<file path="config.mk">
export PLATFORM = ihp-sg13g2
export DESIGN_NAME = seg_scan_ctrl
export DESIGN_NICKNAME = d
export VERILOG_FILES = /design/src/rtl/seg_pkg.sv /design/src/rtl/seg_scan_timer.sv /design/src/rtl/seg_scan_ctrl.sv
export SDC_FILE = /design/constraint.sdc
export NUM_CORES = 1
export LEC_CHECK = 0
export BUFFER_PORTS_ARGS = -buffer_cell sg13g2_buf_1
export CAP_MARGIN = 10
export CORE_ASPECT_RATIO = 0.6
export CORE_MARGIN = 25
export CORE_UTILIZATION = 52
export CTS_CLUSTER_SIZE = 5
export DETAILED_ROUTE_END_ITERATION = 12
export MAX_ROUTING_LAYER = Metal4
export PLACE_DENSITY_LB_ADDON = 0.2
export SLEW_MARGIN = 20
export SYNTH_ARGS = -nofsm -noshare
export SYNTH_HDL_FRONTEND = slang
export SYNTH_SLANG_ARGS = --single-unit
</file>
<file path="constraint.sdc">
create_clock -name clk -period 1.6 [get_ports clk]
set_input_delay 0.32 -clock clk [delete_from_list [all_inputs] [get_ports clk]]
set_output_delay 0.32 -clock clk [all_outputs]
set_load 0.02 [all_outputs]
</file>
<file path="src/rtl/seg_pkg.sv">
// Shared constants and types for the multiplexed 4-digit segment scanner.
package seg_pkg;

  // Active-low bus values that leave the display dark.
  localparam logic [7:0] SEG_BLANK = 8'hFF;
  localparam logic [3:0] AN_OFF    = 4'hF;

  typedef enum logic [1:0] {
    ST_IDLE  = 2'b00,
    ST_BLANK = 2'b01,
    ST_SHOW  = 2'b10
  } scan_state_e;

  // Camera value selected for the upstream segment decoder.
  localparam logic [1:0] SEL_ISO     = 2'b00;
  localparam logic [1:0] SEL_SHUTTER = 2'b01;
  localparam logic [1:0] SEL_FOCAL   = 2'b10;
  localparam logic [1:0] SEL_IND     = 2'b11;

  // One-hot-low digit enable; exactly one bit is low for any digit index.
  function automatic logic [3:0] an_for_digit(input logic [1:0] digit);
    return AN_OFF ^ (4'b0001 << digit);
  endfunction

endpackage

</file>
<file path="src/rtl/seg_scan_timer.sv">
// Per-slot cycle counter with blank-end and slot-end compares.
module seg_scan_timer
  import seg_pkg::*;
#(
  parameter int DIGIT_CYCLES = 50000,
  parameter int BLANK_CYCLES = 500,
  localparam int CW = (DIGIT_CYCLES > 1) ? $clog2(DIGIT_CYCLES) : 1
) (
  input  logic          clk,
  input  logic          clear,
  input  logic          run,
  output logic [CW-1:0] cnt,
  output logic          blank_end,
  output logic          slot_end
);

  localparam logic [CW-1:0] BLANK_LAST = CW'(BLANK_CYCLES - 1);
  localparam logic [CW-1:0] SLOT_LAST  = CW'(DIGIT_CYCLES - 1);

  logic [CW-1:0] cnt_q;
  logic [CW-1:0] cnt_d;

  // Next count: clear wins, otherwise count up and wrap at the slot end.
  always_comb begin
    cnt_d = cnt_q;
    if (clear) begin
      cnt_d = '0;
    end else if (run) begin
      cnt_d = (cnt_q == SLOT_LAST) ? '0 : cnt_q + CW'(1);
    end
  end

  // Count register; the controller folds reset into clear.
  always_ff @(posedge clk) begin
    cnt_q <= cnt_d;
  end

  assign cnt       = cnt_q;
  assign blank_end = (cnt_q == BLANK_LAST);
  assign slot_end  = (cnt_q == SLOT_LAST);

endmodule

</file>
<file path="src/rtl/seg_scan_ctrl.sv">
// Scan controller for a 4-digit common-anode display with frame snapshot.
//
// state    | meaning
// ---------+-----------------------------------------------------------
// ST_IDLE  | display dark, waiting for enable
// ST_BLANK | start of a digit slot, all anodes off to avoid ghosting
// ST_SHOW  | current digit lit from the frame snapshot
module seg_scan_ctrl
  import seg_pkg::*;
#(
  parameter int DIGIT_CYCLES = 50000,
  parameter int BLANK_CYCLES = 500
) (
  input  logic       clk,
  input  logic       rst,
  input  logic       enable,
  input  logic [7:0] seg_in_1,
  input  logic [7:0] seg_in_2,
  input  logic [7:0] seg_in_3,
  input  logic [7:0] seg_in_4,
  input  logic       step_sel,
  output logic [7:0] seg_out,
  output logic [3:0] an_n,
  output logic [1:0] select_out,
  output logic       frame_start
);

  localparam int CW = (DIGIT_CYCLES > 1) ? $clog2(DIGIT_CYCLES) : 1;

  scan_state_e     state_q, state_d;
  logic [1:0]      digit_q, digit_d;
  logic [3:0][7:0] snap_q, snap_d;
  logic [1:0]      sel_q, sel_d;
  logic [7:0]      seg_out_q, seg_out_d;
  logic [3:0]      an_q, an_d;
  logic            frame_start_q, frame_start_d;

  logic            tmr_clear;
  logic            tmr_run;
  logic            frame_entry;
  logic [CW-1:0]   slot_cnt;
  logic            blank_end;
  logic            slot_end;

  seg_scan_timer #(
    .DIGIT_CYCLES (DIGIT_CYCLES),
    .BLANK_CYCLES (BLANK_CYCLES)
  ) u_timer (
    .clk       (clk),
    .clear     (tmr_clear),
    .run       (tmr_run),
    .cnt       (slot_cnt),
    .blank_end (blank_end),
    .slot_end  (slot_end)
  );

  // Next state, digit, snapshot and timer control; reset then enable take priority.
  always_comb begin
    state_d     = state_q;
    digit_d     = digit_q;
    snap_d      = snap_q;
    tmr_clear   = 1'b0;
    tmr_run     = 1'b0;
    frame_entry = 1'b0;

    if (rst) begin
      state_d   = ST_IDLE;
      digit_d   = 2'd0;
      snap_d    = {4{SEG_BLANK}};
      tmr_clear = 1'b1;
    end else if (!enable) begin
      state_d   = ST_IDLE;
      digit_d   = 2'd0;
      tmr_clear = 1'b1;
    end else begin
      unique case (state_q)
        ST_IDLE: begin
          state_d     = ST_BLANK;
          digit_d     = 2'd0;
          tmr_clear   = 1'b1;
          frame_entry = 1'b1;
        end
        ST_BLANK: begin
          tmr_run = 1'b1;
          if (blank_end) state_d = ST_SHOW;
        end
        ST_SHOW: begin
          if (slot_end) begin
            state_d     = ST_BLANK;
            digit_d     = digit_q + 2'd1;
            tmr_clear   = 1'b1;
            frame_entry = (digit_q == 2'd3);
          end else begin
            tmr_run = 1'b1;
          end
        end
        default: begin
          state_d   = ST_IDLE;
          digit_d   = 2'd0;
          tmr_clear = 1'b1;
        end
      endcase

      // Whole frame is latched at once so digits never mix old and new data.
      if (frame_entry) snap_d = {seg_in_4, seg_in_3, seg_in_2, seg_in_1};
    end
  end

  // Select counter and registered outputs derived from the upcoming state.
  always_comb begin
    sel_d         = rst ? SEL_ISO : sel_q + {1'b0, step_sel};
    seg_out_d     = SEG_BLANK;
    an_d          = AN_OFF;
    frame_start_d = frame_entry;
    if (state_d == ST_SHOW) begin
      seg_out_d = snap_d[digit_d];
      an_d      = an_for_digit(digit_d);
    end
  end

  // All state and output flops; reset values come through the _d logic.
  always_ff @(posedge clk) begin
    if (rst) begin
      state_q       <= ST_IDLE;
      digit_q       <= 2'd0;
      snap_q        <= {4{SEG_BLANK}};
      sel_q         <= SEL_ISO;
      seg_out_q     <= SEG_BLANK;
      an_q          <= AN_OFF;
      frame_start_q <= 1'b0;
    end else begin
      state_q       <= state_d;
      digit_q       <= digit_d;
      snap_q        <= snap_d;
      sel_q         <= sel_d;
      seg_out_q     <= seg_out_d;
      an_q          <= an_d;
      frame_start_q <= frame_start_d;
    end
  end

  // The slot counter must sit at zero whenever the scanner is parked.
  always_ff @(posedge clk) begin
    if (!rst && state_q == ST_IDLE) assert (slot_cnt == '0);
  end

  assign seg_out     = seg_out_q;
  assign an_n        = an_q;
  assign select_out  = sel_q;
  assign frame_start = frame_start_q;

endmodule

</file>
==> results.txt, run 1 <==
Max-cap viol count: 0
Starting Density: 0.540
Netlist cell types: 30
First-pass GRT wire length: 22.4 mm
Clk slew on worst S/H paths: 0.03 ns
Final cell count without fillers: 611
Pre-CTS WS: -0.0553 ns
Max Slew Vio Count: 0
Internal power: 3.83 mW
Slew @ Worst Pin: 0.347 ns
Setup violators final: 0
Status: finished with violations
Grt ovf: 0
Worst Hold Depth: 3
Synth area leader: dfrbpq_1
Crit-path slowest cell: mux2_2
Share of cells above drive strength 1: 0.119
Minimum clock period: 1.58 ns
Yosys warns: 1
Pin count of the biggest net entering global routing: 17
Crit Path Max Fanout: 7
Max-fanout violation count: 1
Power Total: 4.60 mW
DPL Wire Length: 11.0 mm
Post-route DRC: 0
Most numerous cell in the Yosys netlist: dfrbpq_1
Setup crit end kind: flip-flop
Area grow syn2layout: 37.6%
LEAKAGE: 254 nW
Slew HR: 0.862
Power share of the clock group: 0.470
Area of the die: 26,300 um2
Sw Share: 0.167
GRT Overall Usage: 0.106
CTS sink cnt: 67
Final Cycle Share: 0.989
DR iter-0 viols: 251
Worst IR drop on VDD: 13,600 uV
Inst Count DP: 568
Port bufs: 50
Violations in the final reports: fanout limit
Worst r2r path cells: 8
Initial DRT Pass Iterations: 4
Core area: 11,900 um2
IO Count: 51
Worst-case clock buffer depth: 2
Power Density: 520 nW/um2
Die Height: 136 um
Mapped cell area: 6420 um2
Nets@finish: 634
CTS tree: done
CP startpoint kind: flip-flop
Area contributors post-synth: dfrbpq_1 (51%), nor2_1 (6.7%), nor4_1 (6.1%), a21oi_1 (4.4%), nor3_1 (3.5%)
# diodes: 0
Routed Antenna Nets: 0
Clock Tree Root: buf_8
Unrepaired setup endpoints after global routing: true
Worst-path cell chain: and4_2 -> buf_2 -> and4_2 -> and2_1 -> mux2_2 -> buf_2 -> nor3_1 -> or4_1
Most frequent cells after synthesis: dfrbpq_1 (67), nor2_1 (59), nor4_1 (36)
Mapped Cells: 400
Routed vias/inst: 5.69
Drt total wl: 14.5 mm
Final core utilization: 0.743
Hold Crit Class: in -> reg
CP arrival: 1.76 ns
Setup Skew: 0.0102 ns
Wire length per cell: 23.8 um
Post-synthesis sequential area ratio: 0.511
Peak per-stage delay on the critical path: 0.24 ns
CP Data Required Time: 1.78 ns
Final hold viol count: 0
Yosys top cell area share: 0.511
# rows: 22
Mean Syn Cell Area: 16.1 um2
# fillers: 517
Worst skew pair latency: 0.30 ns
Net Sw Power: 0.769 mW
Synthesized flop and latch total: 67
Vias in the first global route: 3,542
Fmax: 632 MHz
Seq pwr share: 0.484
Setup slack after layout: 0.0169 ns
Initial antenna violation count: 0
Combinational power share: 0.046
Synth Flop Type: dfrbpq_1
CTS Buf Count: 17
H-tree depth: 4
Tap cells: 0
Routed via count: 3,474
Critical path type: reg -> reg
Die width: 194 um
Cts hold-fix bufs: 0
Gp weighted congestion: 0.594
-- what timing repair did --
item / 4_1_cts / 5_1_grt
gates resized for setup: 8 / 25
setup buffers: 4 / 8
setup endpoints to repair: 8 / 8
pin swaps: 3 / 18
-- cells by family after synthesis --
logic type | after synthesis | share of synthesized area
compound gates | 53 | 0.0822
buf+inv | 47 | 0.0525
mux | 1 | 0.00282
other cells | 1 | 0.00113
simple gates | 212 | 0.308
xor+xnor | 19 | 0.0429
flops | 67 | 0.511
-- sequential cells by signal, summed over array words and instances (netlist names) --
signal	flops
an_n	4
digit_q	2
frame_start	1
seg_out	8
select_out	2
snap_q	32
state_q	2
u_timer.cnt	16
-- cell usage in the layout (no fill, tap or decap), types with 7 or more instances in the layout --
cell / count
or2_1: 24
buf_16: 16
tiehi: 67
a21oi_1: 24
xnor2_1: 10
or4_1: 9
nor4_1: 33
nand2_1: 14
buf_2: 15
nand2b_1: 10
nor3_1: 19
and2_1: 13
inv_1: 29
a21oi_2: 7
buf_4: 9
nor2_1: 58
o21ai_1: 13
buf_1: 117
xor2_1: 9
a221oi_1: 8
dfrbpq_1: 63
-- area by class of cell --
| type | instances | area, um2 | area share |
|---|---|---|---|
| sequential | 67 | 3290 | 0.372 |
| timing repair buffer | 144 | 1220 | 0.138 |
| tie | 67 | 486 | 0.0550 |
| multi-input combinational | 285 | 2920 | 0.331 |
| clock inverter | 13 | 70.8 | 0.00800 |
| inverter | 16 | 87.1 | 0.00985 |
| clock buffer | 19 | 764 | 0.0864 |
-- power by group through the flow --
stage	clock [mW]	combinational, mW	sequential, mW
finish	2.16	0.209	2.22
global route	2.27	0.232	2.23
CTS	2.19	0.193	2.22
detailed placement	0	0.190	2.24
global placement	0	0.187	2.24
floorplan	0	0.121	2.24
-- per-layer routing --
layer   GRT usage  routed length, um  vias up
Metal3      0.131               6890      100
Metal1          -                  -     1787
Metal4          0                399        0
Metal2      0.178               7230     1587
Metal5          -                  0        -
-- worst max-delay path, delay by kind of cell (launching register included) --
kind / cells / cell delay [ns]
buffers and inverters: 2 / 0.23
flip-flops: 1 / 0.18
multiplexers: 1 / 0.24
AND/OR/NAND/NOR: 5 / 0.82
-- path summary, 6_finish.rpt --
path / start / to / slack (ns)
min reg2reg: select_out[0] / select_out[0] / 0.33
max reg2reg: u_timer.cnt[3] / seg_out[3] / 0.02
min: step_sel / select_out[0] / 0.24
max: u_timer.cnt[3] / seg_out[3] / 0.02
-- metrics by stage --
stage	instance area [um2]	setup TNS, ns	hold slack, ns
after floorplan	6910	-0.0507	0.266
final	8840	0	0.240
after global placement	7760	-0.0312	0.311
after detailed placement	7760	-0.0672	0.320
after global routing	8840	-0.339	0.217
after CTS	8670	0	0.232
Power figures use the tool's default switching activity.
==> inputs of run 2 (changes only) <==
--- a/config.mk
+++ b/config.mk
@@ -14,6 +14,8 @@
 export DETAILED_ROUTE_END_ITERATION = 12
 export MAX_ROUTING_LAYER = Metal4
 export PLACE_DENSITY_LB_ADDON = 0.2
+export REMOVE_ABC_BUFFERS = 1
+export SETUP_SLACK_MARGIN = 0.05
 export SLEW_MARGIN = 20
 export SYNTH_ARGS = -nofsm -noshare
 export SYNTH_HDL_FRONTEND = slang
==> run 2 against run 1 <==
Sequential power barely moved. Clock skew is essentially flat. Worst hold slack improved by 0.00075 ns. First-iteration DRC count fell by 18%. The flow still finishes with violations (fanout limit). Critical path depth shrank 1. Power shrank 0.73%. Critical endpoint is now seg_out[4]. Clock power hardly changed.
==> results.txt, run 2 (synthesized netlist as in run 1, its figures left out) <==
IO Count: 51
Commonest non-fill, non-tap cell in the layout: buf_1
Nets@finish: 622
Max-fanout violation count: 1
Slew HR: 0.862
CTS tree: done
CP Data Required Time: 1.77 ns
CP arrival: 1.76 ns
Hold Startpoint: step_sel
Area grow syn2layout: 36.7%
Final Cycle Share: 0.996
Net Sw Power: 0.753 mW
# rows: 22
Clk slew on worst S/H paths: 0.03 ns
Most Frequent Cell on Critical Path: or4_1
Pre-CTS WS: 0.0361 ns
Die Height: 136 um
DR iter-0 viols: 207
Status: finished with violations
Peak per-stage delay on the critical path: 0.29 ns
Worst Hold Path EP: select_out[0]
Die width: 194 um
Fmax: 628 MHz
Hold Crit Class: in -> reg
Critical path type: reg -> reg
Buffers and inverters on the worst path: 1
Worst-case clock buffer depth: 2
Final hold viol count: 0
Max Slew Vio Count: 0
Pin count of the biggest net entering global routing: 17
CTS sink cnt: 67
CP startpoint kind: flip-flop
CP Launch Point: u_timer.cnt[0]
Routed vias/inst: 5.69
H-tree depth: 4
Top reg by flops: snap_q
CTS Buf Count: 17
Vias in the first global route: 3,344
Unrepaired setup endpoints after global routing: true
Crit. path cell count: 7
Seq pwr share: 0.487
Setup crit end kind: flip-flop
Worst r2r path cells: 7
GRT Overall Usage: 0.0975
# fillers: 544
# diodes: 0
Grt ovf: 0
Power Density: 520 nW/um2
Number of flip-flops under the largest register name: 32
Sw Share: 0.165
Minimum clock period: 1.59 ns
First-pass GRT wire length: 20.8 mm
Setup slack after layout: 0.00697 ns
Combinational power share: 0.045
Core area: 11,900 um2
DPL Wire Length: 10.1 mm
Routed via count: 3,398
Worst skew pair latency: 0.30 ns
Internal power: 3.81 mW
Post-route DRC: 0
Max-cap viol count: 0
Commonest cells after routing, fill and taps aside: buf_1 (110), tiehi (67), dfrbpq_1 (66)
Gp weighted congestion: 0.585
Setup Skew: 0.0106 ns
Register-to-register setup slack: 0.007 ns
LEAKAGE: 252 nW
Port bufs: 50
Power share of the clock group: 0.467
Wire length per cell: 23.7 um
Routed Antenna Nets: 0
Violations in the final reports: fanout limit
Initial DRT Pass Iterations: 4
Setup violators final: 0
Worst r2r dst: seg_out[4]
Critical R2R Launch: u_timer.cnt[0]
Drt total wl: 14.2 mm
Setup TNS: 0 ns
Crit Path Max Fanout: 8
Crit-path slowest cell: or4_1
CP delay by family, top: simple AND/OR/NAND/NOR gates
Worst Hold Depth: 3
Clock Tree Root: buf_8
Worst-path cell chain: and4_2 -> nand4_1 -> or4_1 -> buf_8 -> a221oi_1 -> o21ai_1 -> or4_1
Tap cells: 0
Area of the die: 26,300 um2
Slew @ Worst Pin: 0.345 ns
Starting Density: 0.540
Share of cells above drive strength 1: 0.126
Worst IR drop on VDD: 10,700 uV
Initial antenna violation count: 0
==> run 2: how the worst max path moves through the flow <==
stage                       endpoint  slack (ns)
after floorplan           seg_out[0]       -0.24
after detailed placement  seg_out[0]        0.04
after CTS                 seg_out[4]        0.05
after global placement    seg_out[0]        0.07
final                     seg_out[4]       0.007
after global routing      seg_out[4]       -0.09
==> run 2: through the flow <==
stage | cell area, um2 | utilization | hold WS, ns | std cells | power (mW)
6_report | 8780 | 0.738 | 0.241 | 597 | 4.56
4_1_cts | 8360 | 0.703 | 0.228 | 578 | 4.56
2_1_floorplan | 6650 | - | 0.288 | 435 | 2.35
5_1_grt | 8780 | 0.738 | 0.220 | 597 | 4.69
3_5_place_dp | 7530 | 0.633 | 0.324 | 548 | 2.43
3_3_place_gp | 7530 | 0.633 | 0.312 | 548 | 2.42
==> run 2: tightest hold or removal path, stage by stage <==
cell	delay [ns]
buf_1	0.07
xnor2_1	0.09
nor2_1	0.03
==> run 2: power groups by stage <==
stage	clock network (mW)	registers, mW	logic [mW]
2_1_floorplan	0	2.24	0.104
3_3_place_gp	0	2.24	0.181
3_5_place_dp	0	2.24	0.186
4_1_cts	2.15	2.22	0.189
5_1_grt	2.23	2.23	0.231
6_report	2.13	2.22	0.207
==> run 2: per-layer routing <==
layer / global-route usage / vias to the layer above / routed length, um
Metal1: - / 1766 / -
Metal2: 0.166 / 1539 / 7240
Metal4: 0 / 0 / 350
Metal5: - / - / 0
Metal3: 0.120 / 93 / 6560
==> run 2: area by class of cell <==
type / instances / area (um2) / share of cell area
flip-flops and latches: 67 / 3280 / 0.374
multi-input cells: 285 / 2990 / 0.341
repair buffers: 132 / 1110 / 0.127
clock buffers: 17 / 749 / 0.0853
tie cells: 67 / 486 / 0.0554
inverters: 16 / 87.1 / 0.00992
clock inverters: 13 / 70.8 / 0.00806
==> run 2: timing repair <==
action,CTS,global route
gates cloned,0,0
setup buffers,0,19
setup endpoints to repair,5,20
hold buffers,0,0
resized for setup,3,50
pin swaps,0,35
